===== src/rtl/pipeline_hazard_ctrl_if.sv =====
// rtl/pipeline_hazard_ctrl_if.sv - hazard controller signal bundle
//
// Purpose: groups the pipeline-side hazard inputs and the stall/flush
//   controls of pipeline_hazard_ctrl into one interface.
// Modports:
//   master - pipeline datapath: drives hazard/memory inputs, receives controls
//   slave  - pipeline_hazard_ctrl: receives inputs, drives controls
// Signals:
//   MemRead_ex, rdAddr_ex[4:0]          EX instruction is a load / its rd
//   rs1Addr_id, rs2Addr_id [4:0]        ID source registers
//   rs1Used_id, rs2Used_id              ID instruction really reads rs1/rs2
//   BranchTaken_ex                      redirect resolved in EX
//   MemReq_mem, mem_ready               data-memory request / completion
//   PCWrite, IFID_Write, IFID_Flush, IDEX_Write, IDEX_Flush,
//   EXMEM_Write, MEMWB_Flush            pipeline register controls
//   boot_busy, mem_timeout              status
//   stall_cycles, flush_events, wait_cycles [31:0]
//                                       present only with PIPE_PERF_CNT_EN
interface pipeline_hazard_ctrl_if;
  logic       MemRead_ex;
  logic [4:0] rdAddr_ex;
  logic [4:0] rs1Addr_id;
  logic [4:0] rs2Addr_id;
  logic       rs1Used_id;
  logic       rs2Used_id;
  logic       BranchTaken_ex;
  logic       MemReq_mem;
  logic       mem_ready;

  logic       PCWrite;
  logic       IFID_Write;
  logic       IFID_Flush;
  logic       IDEX_Write;
  logic       IDEX_Flush;
  logic       EXMEM_Write;
  logic       MEMWB_Flush;
  logic       boot_busy;
  logic       mem_timeout;

`ifdef PIPE_PERF_CNT_EN
  logic [31:0] stall_cycles;
  logic [31:0] flush_events;
  logic [31:0] wait_cycles;

  modport master (
    output MemRead_ex, rdAddr_ex, rs1Addr_id, rs2Addr_id, rs1Used_id,
           rs2Used_id, BranchTaken_ex, MemReq_mem, mem_ready,
    input  PCWrite, IFID_Write, IFID_Flush, IDEX_Write, IDEX_Flush,
           EXMEM_Write, MEMWB_Flush, boot_busy, mem_timeout,
           stall_cycles, flush_events, wait_cycles
  );

  modport slave (
    input  MemRead_ex, rdAddr_ex, rs1Addr_id, rs2Addr_id, rs1Used_id,
           rs2Used_id, BranchTaken_ex, MemReq_mem, mem_ready,
    output PCWrite, IFID_Write, IFID_Flush, IDEX_Write, IDEX_Flush,
           EXMEM_Write, MEMWB_Flush, boot_busy, mem_timeout,
           stall_cycles, flush_events, wait_cycles
  );
`else
  modport master (
    output MemRead_ex, rdAddr_ex, rs1Addr_id, rs2Addr_id, rs1Used_id,
           rs2Used_id, BranchTaken_ex, MemReq_mem, mem_ready,
    input  PCWrite, IFID_Write, IFID_Flush, IDEX_Write, IDEX_Flush,
           EXMEM_Write, MEMWB_Flush, boot_busy, mem_timeout
  );

  modport slave (
    input  MemRead_ex, rdAddr_ex, rs1Addr_id, rs2Addr_id, rs1Used_id,
           rs2Used_id, BranchTaken_ex, MemReq_mem, mem_ready,
    output PCWrite, IFID_Write, IFID_Flush, IDEX_Write, IDEX_Flush,
           EXMEM_Write, MEMWB_Flush, boot_busy, mem_timeout
  );
`endif
endinterface


===== src/rtl/pipeline_hazard_ctrl.sv =====
// rtl/pipeline_hazard_ctrl.sv - stall/flush controller for the 5-stage pipeline
//
// Purpose: drives write-enable and flush controls for PC, IF/ID, ID/EX,
//   EX/MEM and MEM/WB from a boot hold, the data-memory wait handshake,
//   taken branches resolved in EX and ID/EX load-use hazards.
// Ports:
//   clk  - clock, all state updates on posedge
//   r    - asynchronous active-low reset
//   hz   - pipeline_hazard_ctrl_if.slave, hazard inputs and control outputs
// Parameters:
//   BOOT_CYCLES  - cycles held flushed after reset release (1..2^CNT_W-1)
//   WAIT_TIMEOUT - memory-wait cycles before a forced release (1..2^CNT_W-1)
//   CNT_W        - boot / wait counter width
// Optional feature macro: PIPE_PERF_CNT_EN adds the 32-bit stall_cycles,
//   flush_events and wait_cycles counters on the interface.
module pipeline_hazard_ctrl #(
  parameter int BOOT_CYCLES  = 4,
  parameter int WAIT_TIMEOUT = 255,
  parameter int CNT_W        = 8
) (
  input  logic                   clk,
  input  logic                   r,
  pipeline_hazard_ctrl_if.slave  hz
);

  localparam logic [1:0] ST_BOOT     = 2'd0;
  localparam logic [1:0] ST_RUN      = 2'd1;
  localparam logic [1:0] ST_MEM_WAIT = 2'd2;

  localparam logic [CNT_W-1:0] CNT_ONE   = {{(CNT_W-1){1'b0}}, 1'b1};
  localparam logic [CNT_W-1:0] BOOT_LAST = CNT_W'(BOOT_CYCLES - 1);
  localparam logic [CNT_W-1:0] WAIT_LAST = CNT_W'(WAIT_TIMEOUT);

  logic [1:0]       state;
  logic [CNT_W-1:0] boot_cnt;
  logic [CNT_W-1:0] wait_cnt;
  logic             mem_timeout_q;

  logic in_run;
  logic in_wait;
  logic in_boot;
  logic mem_stall;
  logic load_use;
  logic frozen;
  logic br_flush;
  logic lu_bubble;

  assign in_run  = (state == ST_RUN);
  assign in_wait = (state == ST_MEM_WAIT);
  // Any undecoded state behaves like BOOT so the pipeline stays flushed.
  assign in_boot = ~(in_run | in_wait);

  assign mem_stall = hz.MemReq_mem & ~hz.mem_ready;

  // A load writing x0 never creates a real dependency.
  assign load_use = hz.MemRead_ex && (hz.rdAddr_ex != 5'd0) &&
                    ((hz.rs1Used_id && (hz.rs1Addr_id == hz.rdAddr_ex)) ||
                     (hz.rs2Used_id && (hz.rs2Addr_id == hz.rdAddr_ex)));

  // In MEM_WAIT the request is already committed, so only mem_ready matters.
  assign frozen    = (in_run & mem_stall) | (in_wait & ~hz.mem_ready);
  // Branch wins over load-use: the hazarding instruction is on the wrong path.
  assign br_flush  = ~in_boot & ~frozen & hz.BranchTaken_ex;
  assign lu_bubble = ~in_boot & ~frozen & ~hz.BranchTaken_ex & load_use;

  assign hz.PCWrite     = ~in_boot & ~frozen & ~lu_bubble;
  assign hz.IFID_Write  = ~in_boot & ~frozen & ~lu_bubble;
  assign hz.IFID_Flush  = in_boot | br_flush;
  assign hz.IDEX_Write  = ~in_boot & ~frozen;
  assign hz.IDEX_Flush  = in_boot | br_flush | lu_bubble;
  assign hz.EXMEM_Write = ~in_boot & ~frozen;
  assign hz.MEMWB_Flush = in_boot | frozen;
  assign hz.boot_busy   = in_boot;
  assign hz.mem_timeout = mem_timeout_q;

  // wait_cnt is 1 on entry to MEM_WAIT and counts the MEM_WAIT cycles; the
  // cycle seeing wait_cnt==WAIT_TIMEOUT is the last frozen one.
  always_ff @(posedge clk or negedge r) begin
    if (!r) begin
      state         <= ST_BOOT;
      boot_cnt      <= '0;
      wait_cnt      <= '0;
      mem_timeout_q <= 1'b0;
    end else begin
      case (state)
        ST_BOOT: begin
          if (boot_cnt == BOOT_LAST) begin
            state    <= ST_RUN;
            boot_cnt <= '0;
          end else begin
            boot_cnt <= boot_cnt + CNT_ONE;
          end
        end
        ST_RUN: begin
          if (mem_stall) begin
            state    <= ST_MEM_WAIT;
            wait_cnt <= CNT_ONE;
          end
        end
        ST_MEM_WAIT: begin
          if (hz.mem_ready) begin
            state    <= ST_RUN;
            wait_cnt <= '0;
          end else if (wait_cnt == WAIT_LAST) begin
            state         <= ST_RUN;
            wait_cnt      <= '0;
            mem_timeout_q <= 1'b1;
          end else begin
            wait_cnt <= wait_cnt + CNT_ONE;
          end
        end
        default: begin
          state    <= ST_BOOT;
          boot_cnt <= '0;
          wait_cnt <= '0;
        end
      endcase
    end
  end

`ifdef PIPE_PERF_CNT_EN
  logic [31:0] stall_q;
  logic [31:0] flush_q;
  logic [31:0] wait_q;

  always_ff @(posedge clk or negedge r) begin
    if (!r) begin
      stall_q <= 32'd0;
      flush_q <= 32'd0;
      wait_q  <= 32'd0;
    end else begin
      if (lu_bubble) stall_q <= stall_q + 32'd1;
      if (br_flush)  flush_q <= flush_q + 32'd1;
      if (frozen)    wait_q  <= wait_q + 32'd1;
    end
  end

  assign hz.stall_cycles = stall_q;
  assign hz.flush_events = flush_q;
  assign hz.wait_cycles  = wait_q;
`endif

endmodule

===== src/flat_wrapper.sv =====
// flat-port wrapper written by rule: the top's interface ports become plain ports
module pipeline_hazard_ctrl_flat 
#(
  parameter int BOOT_CYCLES  = 4,
  parameter int WAIT_TIMEOUT = 255,
  parameter int CNT_W        = 8
)
  (clk, r, hz_MemRead_ex, hz_rdAddr_ex, hz_rs1Addr_id, hz_rs2Addr_id, hz_rs1Used_id, hz_rs2Used_id, hz_BranchTaken_ex, hz_MemReq_mem, hz_mem_ready, hz_PCWrite, hz_IFID_Write, hz_IFID_Flush, hz_IDEX_Write, hz_IDEX_Flush, hz_EXMEM_Write, hz_MEMWB_Flush, hz_boot_busy, hz_mem_timeout);
  pipeline_hazard_ctrl_if hz_i ();
  input  logic clk;
  input  logic r;
  input wire logic [$bits(hz_i.MemRead_ex)-1:0] hz_MemRead_ex;
  input wire logic [$bits(hz_i.rdAddr_ex)-1:0] hz_rdAddr_ex;
  input wire logic [$bits(hz_i.rs1Addr_id)-1:0] hz_rs1Addr_id;
  input wire logic [$bits(hz_i.rs2Addr_id)-1:0] hz_rs2Addr_id;
  input wire logic [$bits(hz_i.rs1Used_id)-1:0] hz_rs1Used_id;
  input wire logic [$bits(hz_i.rs2Used_id)-1:0] hz_rs2Used_id;
  input wire logic [$bits(hz_i.BranchTaken_ex)-1:0] hz_BranchTaken_ex;
  input wire logic [$bits(hz_i.MemReq_mem)-1:0] hz_MemReq_mem;
  input wire logic [$bits(hz_i.mem_ready)-1:0] hz_mem_ready;
  output wire logic [$bits(hz_i.PCWrite)-1:0] hz_PCWrite;
  output wire logic [$bits(hz_i.IFID_Write)-1:0] hz_IFID_Write;
  output wire logic [$bits(hz_i.IFID_Flush)-1:0] hz_IFID_Flush;
  output wire logic [$bits(hz_i.IDEX_Write)-1:0] hz_IDEX_Write;
  output wire logic [$bits(hz_i.IDEX_Flush)-1:0] hz_IDEX_Flush;
  output wire logic [$bits(hz_i.EXMEM_Write)-1:0] hz_EXMEM_Write;
  output wire logic [$bits(hz_i.MEMWB_Flush)-1:0] hz_MEMWB_Flush;
  output wire logic [$bits(hz_i.boot_busy)-1:0] hz_boot_busy;
  output wire logic [$bits(hz_i.mem_timeout)-1:0] hz_mem_timeout;
  assign hz_i.MemRead_ex = hz_MemRead_ex;
  assign hz_i.rdAddr_ex = hz_rdAddr_ex;
  assign hz_i.rs1Addr_id = hz_rs1Addr_id;
  assign hz_i.rs2Addr_id = hz_rs2Addr_id;
  assign hz_i.rs1Used_id = hz_rs1Used_id;
  assign hz_i.rs2Used_id = hz_rs2Used_id;
  assign hz_i.BranchTaken_ex = hz_BranchTaken_ex;
  assign hz_i.MemReq_mem = hz_MemReq_mem;
  assign hz_i.mem_ready = hz_mem_ready;
  assign hz_PCWrite = hz_i.PCWrite;
  assign hz_IFID_Write = hz_i.IFID_Write;
  assign hz_IFID_Flush = hz_i.IFID_Flush;
  assign hz_IDEX_Write = hz_i.IDEX_Write;
  assign hz_IDEX_Flush = hz_i.IDEX_Flush;
  assign hz_EXMEM_Write = hz_i.EXMEM_Write;
  assign hz_MEMWB_Flush = hz_i.MEMWB_Flush;
  assign hz_boot_busy = hz_i.boot_busy;
  assign hz_mem_timeout = hz_i.mem_timeout;
  pipeline_hazard_ctrl #(.BOOT_CYCLES(BOOT_CYCLES), .WAIT_TIMEOUT(WAIT_TIMEOUT), .CNT_W(CNT_W)) u_core (.clk(clk), .r(r), .hz(hz_i));
endmodule

===== config.mk =====
export PLATFORM = ihp-sg13g2
export DESIGN_NAME = pipeline_hazard_ctrl_flat
export DESIGN_NICKNAME = d
export VERILOG_FILES = /design/src/rtl/pipeline_hazard_ctrl_if.sv /design/src/rtl/pipeline_hazard_ctrl.sv /design/src/flat_wrapper.sv
export SDC_FILE = /design/constraint.sdc
export NUM_CORES = 1
export LEC_CHECK = 0
export BUFFER_PORTS_ARGS = -buffer_cell sg13g2_buf_4
export CAP_MARGIN = 20
export CORE_UTILIZATION = 54
export CTS_CLUSTER_DIAMETER = 80
export DETAILED_ROUTE_END_ITERATION = 12
export GPL_ROUTABILITY_DRIVEN = 0
export PLACE_DENSITY = 0.81
export SLEW_MARGIN = 20
export SYNTH_ARGS = -nofsm -noshare
export SYNTH_HDL_FRONTEND = slang
export SYNTH_SLANG_ARGS = --single-unit

===== constraint.sdc =====
create_clock -name clk -period 1.2 [get_ports clk]
set_input_delay 0.12 -clock clk [delete_from_list [all_inputs] [get_ports clk]]
set_output_delay 0.12 -clock clk [all_outputs]
set_load 0.05 [all_outputs]

[Word level (Yosys, flattened, before mapping)]
Cells that the tools add are included.
Storage, ports and cells
  register bits after elaboration: 19
  input bits: 23
  output and inout port bits: 9
  logic and storage cells: 56
Cells by class
  $add $sub $neg: 2
  equal/unequal tests: 9
  multiplexer cells: 11
  bitwise gates (word level): 19
  reduce and logical (&&, ||, !) cells: 11
Operators with widths (count)
  two-way mux 8 bit: 4
  case mux 8 bit (3 select lines): 1
  adder 8 x 1 -> 8 bit, second input constant: 2
  case mux 8 bit (2 select lines): 1
  equality test 5 bit: 2
  AND 1 bit: 8
  equality test 8 x 2 -> 1 bit, second input constant: 1
  equality test 8 bit, second input constant: 1
  two-way mux 2 bit: 4
  inverter 1 bit: 6
  case mux 2 bit (3 select lines): 1
  AND reduction 3 bit: 2
  bitwise OR 1 bit: 5
  nonzero test 5 bit: 1
  logical AND 1 bit: 4
  inequality test 3 bit, second input constant: 1
  equality test 2 x 1 -> 1 bit, second input constant: 1
  equality test 2 bit, second input constant: 1
  logical NOT 2 bit: 1
  inequality test 2 x 1 -> 1 bit, second input constant: 1
  inequality test 2 bit, second input constant: 1
  AND reduction 2 bit: 1
  OR reduction 2 bit: 1
  logical OR 1 bit: 1

[Longest topological paths before layout]
Gate-level depths: netlist of the first run.
  depth after elaboration: 10
  mapped depth: 7
  mapped depth without buffers: 6

[Worst setup path before layout of the first run]
No wires, ideal clock.
  path type: reg-to-output
  start: register u_core.state[1]
  end: output hz_IDEX_Flush
  data arrival time: 1.385 ns
  required time: 1.080 ns
  setup slack: -0.305 ns
  stages on the path, launching flop included: 7
  buffers on the path: 1
  cell sequence: dfrbpq_1 buf_8 nor2b_1 a21oi_2 inv_2 a21o_1 a21o_1
On the way
  word-level cells in the longest chain between the ends: 8
  elaborated cells between the ends (all ways): 14
  those cells by class: eq/ne (2); bitwise (12)
Ends and longest elaborated chain
  start, declared: line pipeline_hazard_ctrl.sv:34  | logic [1:0] state;
  start signal, assigned: line pipeline_hazard_ctrl.sv:80  | state <= ST_BOOT;
  start signal, assigned: line pipeline_hazard_ctrl.sv:88  | state <= ST_RUN;
  start signal, assigned: line pipeline_hazard_ctrl.sv:96  | state <= ST_MEM_WAIT;
  equality test 2 x 1 -> 1 bit / equality test 2 bit (equally long branches): line pipeline_hazard_ctrl.sv:48, pipeline_hazard_ctrl.sv:49
  AND 1 bit: line pipeline_hazard_ctrl.sv:61  | assign frozen = (in_run & mem_stall) | (in_wait & ~hz.mem_ready);
  bitwise OR 1 bit: line pipeline_hazard_ctrl.sv:61
  inverter 1 bit
  AND 1 bit *
  named net hz_EXMEM_Write: line flat_wrapper.sv:26  | output wire logic [$bits(hz_i.EXMEM_Write)-1:0] hz_EXMEM_Write;
  AND 1 bit *: line pipeline_hazard_ctrl.sv:63  | assign br_flush = ~in_boot & ~frozen & hz.BranchTaken_ex;
  bitwise OR 1 bit *: line pipeline_hazard_ctrl.sv:70  | assign hz.IDEX_Flush = in_boot | br_flush | lu_bubble;
  named net hz_IFID_Flush: line flat_wrapper.sv:23  | output wire logic [$bits(hz_i.IFID_Flush)-1:0] hz_IFID_Flush;
  bitwise OR 1 bit *: line pipeline_hazard_ctrl.sv:70
  end, declared: line flat_wrapper.sv:25  | output wire logic [$bits(hz_i.IDEX_Flush)-1:0] hz_IDEX_Flush;
Mark *: on every way through the listed nets, which the timed path passes. The rest lies on a longest branch.

[Worst setup path in the final report of the first run]
  start: register u_core.state[0]
  end: output hz_IDEX_Flush
On the way
  word-level cells in the longest chain between the ends: 8
  elaborated cells between the ends (all ways): 14
  those cells by class: eq/ne (2); bitwise (12)
Ends and longest elaborated chain (line)
  equality test 2 x 1 -> 1 bit / equality test 2 bit (equally long branches): pipeline_hazard_ctrl.sv:48, pipeline_hazard_ctrl.sv:49
  AND 1 bit: pipeline_hazard_ctrl.sv:61
  bitwise OR 1 bit: pipeline_hazard_ctrl.sv:61
  inverter 1 bit: pipeline_hazard_ctrl.sv:63, pipeline_hazard_ctrl.sv:64
  AND 1 bit: pipeline_hazard_ctrl.sv:63, pipeline_hazard_ctrl.sv:64
  AND 1 bit, on equally long branches: pipeline_hazard_ctrl.sv:63, pipeline_hazard_ctrl.sv:64
  bitwise OR 1 bit / AND 1 bit (equally long branches): pipeline_hazard_ctrl.sv:70, pipeline_hazard_ctrl.sv:64
  bitwise OR 1 bit *: pipeline_hazard_ctrl.sv:70
Mark *: on every way between the ends. The rest lies on a longest branch, timed or not.

==> metrics.txt, run 1 <==
outcome=complete, no violations; top cell type by total area after synthesis=dfrbpq_1; vias per inst=5.96; Yosys top cell area share=43.3%; chip height=98.1 um; detailed-router iteration count before antenna repair=4; Final Hold Fails=0; Mapped Cells=around 140; flip-flop and latch count after synthesis=19; Skew-Pair Late Insertion Delay=0.20 ns; critical-path cell list=nor2b_2 > nor2b_2 > a21oi_2 > inv_4 > a21o_2 > a21o_2 > buf_8; worst supply voltage drop on vdd=4.96 mV; Antenna Diode Count=0; Final Total Pwr=roughly 0.0022 W; leakage=79.4 nW; detailed-route via count=1108; clock buffer depth=2; wire length after detailed routing=4.35 mm; unrepaired setup endpoints after global routing=yes; Tightest Pin Transition=0.308 ns; Arrival @ worst endpoint=1.07 ns; initial drt markers=just over 60; post-route cell area=0.00280 mm2; Final Core Density=74.3%; DRT antenna net count=0; final-stage net count=210; critical-path maximum fanout=2; number of I/O pins=32; initial antenna violation count=0; Total Routing Usage GR=6.67%; Final Critical Period=1.19 ns; Avg Inst Size Synth=15.5 um2; Worst slew margin=87.7%; most instantiated flip-flop cell in the synthesis netlist=dfrbpq_1; Port-buffer cells=31; clock buffer count from CTS=5; syn nets=162; count of unique library cells instantiated by Yosys=31; Hold-fix buffers, CTS=0; cell family with the largest share of critical-path delay=compound AO/OA/AOI/OAI gates; Slowest cell on crit path=dfrbpq_2; max-cap violations=0; Die X-Extent=98.1 um; area of the die=0.00963 mm2; number of global-route vias before repair=1106; final setup slack of the worst path=0.00905 ns; cell chosen for the clock root=buf_2; synthesized cell area=0.00215 mm2; total congestion overflow=0; Remaining DRCs=0; pins over their fanout limit=0; layout-stage area growth over the synthesis result=30.3%; synthesis warning total=1; Synth area leaders=dfrbpq_1 43%, o21ai_1 8.0%, xor2_1 6.7%; type of the worst setup path=register to primary output; register area share after synthesis=a little over two fifths; Metal3 routed wirelength=2.08 mm; most frequent cells after synthesis=19 x dfrbpq_1, 19 x o21ai_1, 12 x nand2_1, 10 x xor2_1, 9 x inv_1; maximum clock frequency=0.840 GHz; max incr delay on CP=approximately 0.2 ns; endpoint kind of the worst setup timing path=primary output; detailed placer's ending HPWL=3.30 mm; max-slew violation total from the final report=0; Clock Skews=0.0187 ns; post-CTS clock slew at the launch and capture registers of the worst setup and hold paths=0.07 ns; WL Metal2=between 2 and 2.5 mm; H-tree Lvls=2; area of the multi-input gates=0.00113 mm2; TritonCTS clock tree=built; sequential standard cell area=934 um2; FILL cells=around 180; placeable core region=0.00377 mm2; path type of the worst min-delay path=primary input to async pin; element type at the critical path start=register; starting density of the core=between 50% and 60%; share of cells above drive strength 1=between 20% and 30%; critical path data required time=~1.1 ns; buffering stage count on the worst path with inverters included=2; power density relative to cell area=797 mW/mm2; average detailed-routed wire length per instance=23.4 um; pre-CTS worst setup slack=0.0295 ns; maximum number of pins on one net before global-route repair=9; DP Area=0.00259 mm2; Sink Count=19; first-pass GRT wire length=6.77 mm; amount of wire on Metal4 after detailed routing=223 um; Tapcells=0; fraction of the cycle the final worst path needs=99.2%; Placement Rows=16; Final setup viols=0
## kinds of logic after synthesis
logic type,Yosys count,share of synthesized area [%]
XOR/XNOR,12,8.09
flip-flops,19,43.3
buffers and inverters,16,6.16
AO/OA/AOI/OAI,34,15.7
multiplexers,3,2.53
AND/OR/NAND/NOR,55,24.3
## stage by stage
step | hold slack [ns] | setup TNS, ns | cells
finish | 0.105 | 0 | 186
global route | 0.0873 | -0.196 | 186
CTS | 0.0981 | 0 | 183
detailed placement | 0.285 | 0 | 172
global placement | 0.275 | 0 | 172
floorplan | 0.217 | -0.204 | 139
## power by group
group | switching [W] | internal, W | total, W
combinational | 0.000544 | 0.000432 | 0.000976
sequential | 0.0000494 | 0.000985 | 0.00103
clock | 0.000138 | 0.0000854 | 0.000223
total | 0.000731 | 0.00150 | 0.00223
## state kept, by name (all words and copies together) (netlist names)
register,cells
u_core.boot_cnt,8
u_core.wait_cnt,8
u_core.hz.mem_timeout,1
u_core.state,2
## cell type report
cell class / instances / share of cell area, %
timing repair buffer: 47 / 22.5
sequential: 19 / 33.3
clock inverter: 1 / 0.194
multi-input combinational: 104 / 40.3
clock buffer: 5 / 1.62
inverter: 10 / 2.14
## routing by layer
layer	global-route usage [%]	share of wire (%)	vias to the layer above
Metal3	11.3	48	42
Metal5	0	0	-
Metal1	-	-	587
Metal4	0.156	5.1	0
Metal2	15.8	47	479
## worst register-to-register path: cells and delay by family (launching register included)
| family | cells | stage delay (ns) |
|---|---|---|
| simple gates | 4 | 0.57 |
| buf+inv | 2 | 0.18 |
| flops | 1 | 0.20 |
| compound gates | 1 | 0.05 |
## worst paths after layout
check / from / to / slack (ns) / depth (start not counted)
min in group clk: hz_mem_ready / u_core.state[1]$_DFFE_PN0P_ / 0.19 / 4
worst max register to register: u_core.state[0]$_DFFE_PN0P_ / u_core.boot_cnt[7]$_DFFE_PN0N_ / 0.08 / 7
max in group asynchronous: r / u_core.wait_cnt[3]$_DFFE_PN0P_ / 0.79 / 2
worst min register to register: u_core.hz.mem_timeout$_DFFE_PN0P_ / u_core.hz.mem_timeout$_DFFE_PN0P_ / 0.29 / 1
worst max-delay path: u_core.state[0]$_DFFE_PN0P_ / hz_IDEX_Flush / 0.009 / 7
worst min-delay path: r / u_core.boot_cnt[0]$_DFFE_PN0N_ / 0.10 / 1
## cells in the final DEF, fill, tap and decap left out, drive strengths merged
master | netlist | routed
and3 | 1 | 1
nor2b | 7 | 7
and2 | 2 | 2
buf | 6 | 52
or2 | 1 | 1
nand3 | 7 | 7
a21o | 5 | 5
nor4 | 7 | 7
o21ai | 19 | 19
and4 | 1 | 1
nand2b | 2 | 2
nor2 | 8 | 8
nand3b | 3 | 3
dfrbpq | 19 | 19
xnor2 | 2 | 2
xor2 | 10 | 10
mux2 | 3 | 3
inv | 10 | 11
nor3 | 2 | 2
a221oi | 1 | 1
or3 | 1 | 1
nand2 | 12 | 12
nand4 | 1 | 1
a21oi | 9 | 9
## repair_timing
action	in CTS	in global routing
gates resized for setup	5	10
pin swaps	0	9
setup buffers	5	3
setup endpoints to repair	2	5
(Power assumes the default switching activity.)
==> run 2, diff against run 1 <==
--- a/config.mk
+++ b/config.mk
@@ -7,11 +7,11 @@
 export LEC_CHECK = 0
 export BUFFER_PORTS_ARGS = -buffer_cell sg13g2_buf_4
 export CAP_MARGIN = 20
-export CORE_UTILIZATION = 54
+export CORE_UTILIZATION = 47
 export CTS_CLUSTER_DIAMETER = 80
 export DETAILED_ROUTE_END_ITERATION = 12
 export GPL_ROUTABILITY_DRIVEN = 0
-export PLACE_DENSITY = 0.81
+export PLACE_DENSITY = 0.72
 export SLEW_MARGIN = 20
 export SYNTH_ARGS = -nofsm -noshare
 export SYNTH_HDL_FRONTEND = slang
==> metrics.txt, run 2 (synthesis gave the netlist of run 1 again) <==
outcome=complete, no violations; non-filler instance count after layout=187 (+0.54%); Sink Count=19 (unchanged); Clock Skews=0.00740 ns (-0.0113 ns); Skew-Pair Late Insertion Delay=0.19 ns (about the same); post-CTS clock slew at the launch and capture registers of the worst setup and hold paths=0.06 ns (about the same); endpoint kind of the worst setup timing path=primary output; minimum hold slack=0.132 ns (+0.0270 ns); Arrival @ worst endpoint=1.06 ns (about the same); Tapcells=0 (unchanged); maximum number of pins on one net before global-route repair=9 (unchanged); clock buffer count from CTS=5 (unchanged); fraction of the cycle the final worst path needs=98.3% (-0.94 points); initial drt markers=50 (-19%); Worst slew margin=87.1% (-0.58 points); Total Routing Usage GR=6.11% (-0.56 points); critical-path maximum fanout=3 (+1); DRT antenna net count=0 (unchanged); Tightest Pin Transition=0.322 ns (+0.0144 ns); number of global-route vias before repair=1165 (+5.3%); Die X-Extent=103 um (+4.6%); Metal3 routed wirelength=2.14 mm (+3.3%); dpl cells=173 (+0.58%); max-cap violations=0 (unchanged); WL Metal2=2.17 mm (+5.9%); placeable core region=0.00432 mm2 (+14%); clock buffer depth=2 (unchanged); Hold-fix buffers, CTS=0 (unchanged); vias per inst=5.89 (-1.2%); most common cell after layout, fill and taps aside=buf_4; number of I/O pins=32 (unchanged); element type at the critical path start=register; total congestion overflow=0 (unchanged); max-slew violation total from the final report=0 (unchanged); share of cells above drive strength 1=28.9% (-0.16 points); Final Total Pwr=0.00224 W (+0.26%); Final Hold Fails=0 (unchanged); chip height=103 um (+4.6%); Placement Rows=17 (+1); worst supply voltage drop on vdd=5.71 mV (+15%); detailed-route via count=1101 (-0.63%); path type of the worst min-delay path=primary input to async pin; type of the worst setup path=register to primary output; average detailed-routed wire length per instance=23.6 um (+0.88%); leakage=113 nW (+42%); Final Critical Period=1.18 ns (-0.0112 ns); detailed-router iteration count before antenna repair=4 (unchanged); wire length after detailed routing=4.41 mm (+1.4%); Port-buffer cells=31 (unchanged); amount of wire on Metal4 after detailed routing=98 um (-56%); Final setup viols=0 (unchanged); commonest cells after routing, fill and taps aside=27 x buf_4, 19 x o21ai_1, 17 x dfrbpq_1; power density relative to cell area=793 mW/mm2 (-0.45%); final-stage net count=211 (+0.48%); registers with the most flip-flops=u_core.boot_cnt: 8 flops, u_core.wait_cnt: 8 flops, u_core.state: 2 flops; H-tree Lvls=2 (unchanged); area of the die=0.0105 mm2 (+9.5%); TritonCTS clock tree=built; detailed placer's ending HPWL=3.24 mm (-1.7%); initial antenna violation count=0 (unchanged); Antenna Diode Count=0 (unchanged); first-pass GRT wire length=7.08 mm (+4.7%); unrepaired setup endpoints after global routing=yes; Remaining DRCs=0 (unchanged); cell chosen for the clock root=buf_2; pins over their fanout limit=0 (unchanged); setup total negative slack=0 ns (unchanged); maximum clock frequency=0.848 GHz (+0.95%); critical path data required time=1.08 ns (about the same); layout-stage area growth over the synthesis result=31.2%; starting density of the core=49.8% (-7.2 points)
-- run 2: cell count changes in the layout (fill, tap and decap cells not counted) --
| cell | before | now |
|---|---|---|
| buf_8 | 6 | 4 |
| buf_1 | 14 | 15 |
| buf_16 | 0 | 1 |
| buf_4 | 26 | 27 |
-- run 2: path summary, 6_finish.rpt --
check                           cells after the start                               from                                 to  slack (ns)
worst min register to register                      1  u_core.hz.mem_timeout$_DFFE_PN0P_  u_core.hz.mem_timeout$_DFFE_PN0P_        0.29
max in group asynchronous                           2                                  r     u_core.wait_cnt[2]$_DFFE_PN0P_        0.77
worst min-delay path                                1                                  r     u_core.boot_cnt[0]$_DFFE_PN0N_        0.13
min in group clk                                    4                       hz_mem_ready     u_core.wait_cnt[4]$_DFFE_PN0P_        0.20
worst max register to register                      6        u_core.state[0]$_DFFE_PN0P_     u_core.boot_cnt[7]$_DFFE_PN0N_        0.08
worst max-delay path                                7        u_core.state[0]$_DFFE_PN0P_                      hz_IDEX_Flush        0.02
-- run 2: stage by stage --
step | util (%) | instance area [um2] | setup slack [ns]
final | 65.4 | 2820 | 0.0203
after global routing | 65.4 | 2820 | -0.0578
after CTS | 62.3 | 2690 | 0.00654
after detailed placement | 60.3 | 2600 | 0.0176
after global placement | 60.3 | 2600 | 0.0734
after floorplan | - | 2180 | -0.168
-- run 2: what timing repair did --
action                                  CTS  global route
setup buffers                             2             6
resized for setup                         5            10
endpoints found under the setup margin    2             7
pin swaps                                 0             8
endpoints found under the hold margin     0             0
-- run 2: layer usage --
metal | GRT usage [%] | vias to the layer above | share of wire, %
Metal1 | - | 586 | -
Metal2 | 14.8 | 493 | 49
Metal3 | 10.3 | 22 | 49
Metal4 | 0 | 0 | 2.2
Metal5 | 0 | - | 0
-- run 2: report_power, final --
| group | switching [W] | internal, W | total (W) |
|---|---|---|---|
| clock | 0.000130 | 0.0000852 | 0.000216 |
| sequential | 0.0000507 | 0.000986 | 0.00104 |
| combinational | 0.000556 | 0.000432 | 0.000988 |
-- run 2: worst max-delay path: stages, from the launching register on --
cell	delay, ns
dfrbpq_2	0.20
nor2b_2	0.08
nor2b_2	0.09
a21oi_2	0.09
inv_4	0.04
a21o_2	0.13
a21o_2	0.14
buf_8	0.09
-- run 2: layout make-up --
cell class	instances	area (um2)
fillers	223	1500
flip-flops and latches	19	934
clock inverters	1	5.44
multi-input cells	104	1130
clock buffers	5	45.4
inverters	10	59.9
repair buffers	48	650
==> run 3, diff against run 2 <==
--- a/config.mk
+++ b/config.mk
@@ -5,13 +5,14 @@
 export SDC_FILE = /design/constraint.sdc
 export NUM_CORES = 1
 export LEC_CHECK = 0
+export ABC_AREA = 1
 export BUFFER_PORTS_ARGS = -buffer_cell sg13g2_buf_4
 export CAP_MARGIN = 20
 export CORE_UTILIZATION = 47
 export CTS_CLUSTER_DIAMETER = 80
 export DETAILED_ROUTE_END_ITERATION = 12
 export GPL_ROUTABILITY_DRIVEN = 0
-export PLACE_DENSITY = 0.72
+export PLACE_DENSITY = 0.73
 export SLEW_MARGIN = 20
 export SYNTH_ARGS = -nofsm -noshare
 export SYNTH_HDL_FRONTEND = slang
==> metrics.txt, run 3 <==
outcome=finished with violations; failing checks=negative setup slack; Die X-Extent=100 um (-2.3%); max-cap violations=0 (unchanged); Synth area leaders=dfrbpq_1 46%, a21oi_1 9.5%, inv_1 6.5%; final setup slack of the worst path=-0.00784 ns (-0.0281 ns); wire length after detailed routing=4.14 mm (-6.0%); cell chosen for the clock root=buf_2; final-stage net count=215 (+1.9%); detailed placer's ending HPWL=3.29 mm (+1.4%); syn nets=168 (+3.7%); DP Area=0.00250 mm2 (-3.8%); worst supply voltage drop on vdd=11.3 mV (+98%); Remaining DRCs=0 (unchanged); amount of wire on Metal4 after detailed routing=115 um (+17%); Tightest Pin Transition=0.229 ns (-0.0938 ns); flip-flop and latch count after synthesis=19 (unchanged); most common cell after layout, fill and taps aside=buf_4; buffering stage count on the worst path with inverters included=2 (unchanged); first-pass GRT wire length=6.66 mm (-6.0%); Antenna Diode Count=0 (unchanged); average detailed-routed wire length per instance=21.5 um (-8.9%); maximum number of pins on one net before global-route repair=9 (unchanged); clock buffer count from CTS=5 (unchanged); Skew-Pair Late Insertion Delay=0.20 ns (about the same); layout-stage area growth over the synthesis result=33.0%; cell family with the largest share of critical-path delay=simple AND/OR/NAND/NOR gates; most instantiated flip-flop cell in the synthesis netlist=dfrbpq_1; count of unique library cells instantiated by Yosys=22 (-29%); number of global-route vias before repair=1065 (-8.6%); starting density of the core=51.2% (+1.4 points); clock buffer depth=2 (unchanged); Port-buffer cells=31 (unchanged); critical-path cell list=inv_4 > nand2_2 > a21oi_2 > a21oi_2 > nor4_2 > nand2_1 > nand2_2 > buf_8; number of I/O pins=32 (unchanged); synthesized cell area=0.00201 mm2 (-6.7%); FILL cells=192 (-14%); WL Metal2=2.45 mm (+13%); fraction of the cycle the final worst path needs=101% (+2.3 points); Final Hold Fails=0 (unchanged); share of cells above drive strength 1=30.1% (+1.2 points); register area share after synthesis=46.4% (+3.1 points); Placement Rows=16 (-1); total congestion overflow=0 (unchanged); area of the multi-input gates=956 um2 (-15%); H-tree Lvls=2 (unchanged); max-slew violation total from the final report=0 (unchanged); leakage=95.7 nW (-15%); max incr delay on CP=0.21 ns (about the same); detailed-router iteration count before antenna repair=4 (unchanged); Clock Skews=0.00803 ns (+0.000629 ns); Avg Inst Size Synth=13.8 um2 (-11%); Total Routing Usage GR=6.24% (+0.13 points); top cell type by total area after synthesis=dfrbpq_1; element type at the critical path start=register; critical-path maximum fanout=4 (+1); initial antenna violation count=0 (unchanged); Yosys top cell area share=46.4% (+3.1 points); most frequently used cell type in the post-synthesis netlist=inv_1; most frequent cells after synthesis=24 x inv_1, 21 x a21oi_1, 19 x dfrbpq_1, 17 x nand2_1, 12 x o21ai_1; TritonCTS clock tree=built; Tapcells=0 (unchanged); type of the worst setup path=register to primary output; sequential standard cell area=934 um2 (unchanged); post-route cell area=0.00267 mm2 (-5.5%); commonest cells after routing, fill and taps aside=29 x buf_4, 23 x inv_1, 19 x a21oi_1; Slowest cell on crit path=dfrbpq_2; Worst slew margin=90.9% (+3.7 points); power density relative to cell area=938 mW/mm2 (+18%); vias per inst=5.67 (-3.6%); Sink Count=19 (unchanged); Final setup viols=3 (+3); initial drt markers=129 (+160%); pins over their fanout limit=0 (unchanged); Mapped Cells=145 (+4.3%); critical path data required time=1.08 ns (about the same); pre-CTS worst setup slack=0.0779 ns (+0.0603 ns); Metal3 routed wirelength=1.57 mm (-27%); path type of the worst min-delay path=primary input to async pin; maximum clock frequency=0.828 GHz (-2.3%); placeable core region=0.00392 mm2 (-9.2%); post-CTS clock slew at the launch and capture registers of the worst setup and hold paths=0.07 ns (about the same); chip height=100 um (-2.3%); unrepaired setup endpoints after global routing=yes; area of the die=0.0101 mm2 (-4.5%); Arrival @ worst endpoint=1.09 ns (+0.03 ns); synthesis warning total=1 (unchanged); detailed-route via count=1095 (-0.54%); DRT antenna net count=0 (unchanged); endpoint kind of the worst setup timing path=primary output; registers with the most flip-flops=u_core.boot_cnt: 8 flops, u_core.wait_cnt: 8 flops, u_core.state: 2 flops; Final Critical Period=1.21 ns (+0.0281 ns)
[run 3: timing repair]
item,in CTS,in global routing
hold buffers,0,0
resized for setup,0,4
setup endpoints to repair,3,4
pin swaps,2,3
setup buffers,3,5
gates cloned,0,0
[run 3: cell type report]
cell class	instances	area share, %
clock buffers	7	2.24
clock inverters	1	0.204
inverters	25	5.57
multi-input cells	99	35.8
flip-flops and latches	19	35.0
repair buffers	42	21.1
[run 3: final timing paths]
check                      cells past startpoint                         startpoint  slack (ns)                                end
hold reg to reg                                2  u_core.hz.mem_timeout$_DFFE_PN0P_        0.30  u_core.hz.mem_timeout$_DFFE_PN0P_
max in group asynchronous                      2                                  r        0.77     u_core.boot_cnt[7]$_DFFE_PN0N_
hold / removal                                 1                                  r        0.13     u_core.wait_cnt[5]$_DFFE_PN0P_
min in group clk                               4                       hz_mem_ready        0.24  u_core.hz.mem_timeout$_DFFE_PN0P_
setup reg to reg                               8        u_core.state[1]$_DFFE_PN0P_        0.10     u_core.boot_cnt[7]$_DFFE_PN0N_
setup / recovery                               8        u_core.state[1]$_DFFE_PN0P_      -0.008                      hz_IDEX_Flush
[run 3: kinds of logic (layout without fill, tap and decap cells)]
group	Yosys count	count (layout)	synth area share, %
compound gates	37	37	17.4
xor+xnor	4	4	2.89
buf+inv	27	75	7.60
flops	19	19	46.4
simple gates	58	58	25.7
[run 3: metal layers]
metal / vias up / part of all wire [%] / GRT usage (%)
Metal5: - / 0 / 0
Metal4: 0 / 2.8 / 0
Metal3: 26 / 38 / 8.10
Metal2: 481 / 59 / 18.2
Metal1: 588 / - / -
[run 3: metrics by stage]
| step | setup TNS, ns | util, % | instances | power (W) | hold WS, ns |
|---|---|---|---|---|---|
| 6_report | -0.00890 | 68.1 | 193 | 0.00250 | 0.128 |
| 5_1_grt | -0.309 | 68.1 | 193 | 0.00263 | 0.106 |
| 4_1_cts | 0 | 66.5 | 188 | 0.00242 | 0.129 |
| 3_5_place_dp | 0 | 63.8 | 177 | 0.00213 | 0.281 |
| 3_3_place_gp | 0 | 63.8 | 177 | 0.00210 | 0.278 |
| 2_1_floorplan | -0.0347 | - | 145 | 0.00182 | 0.217 |
[run 3: where the power goes]
part	switching [W]	internal (W)
Sequential	0.0000805	0.00105
Combinational	0.000676	0.000444
Clock	0.000148	0.000104
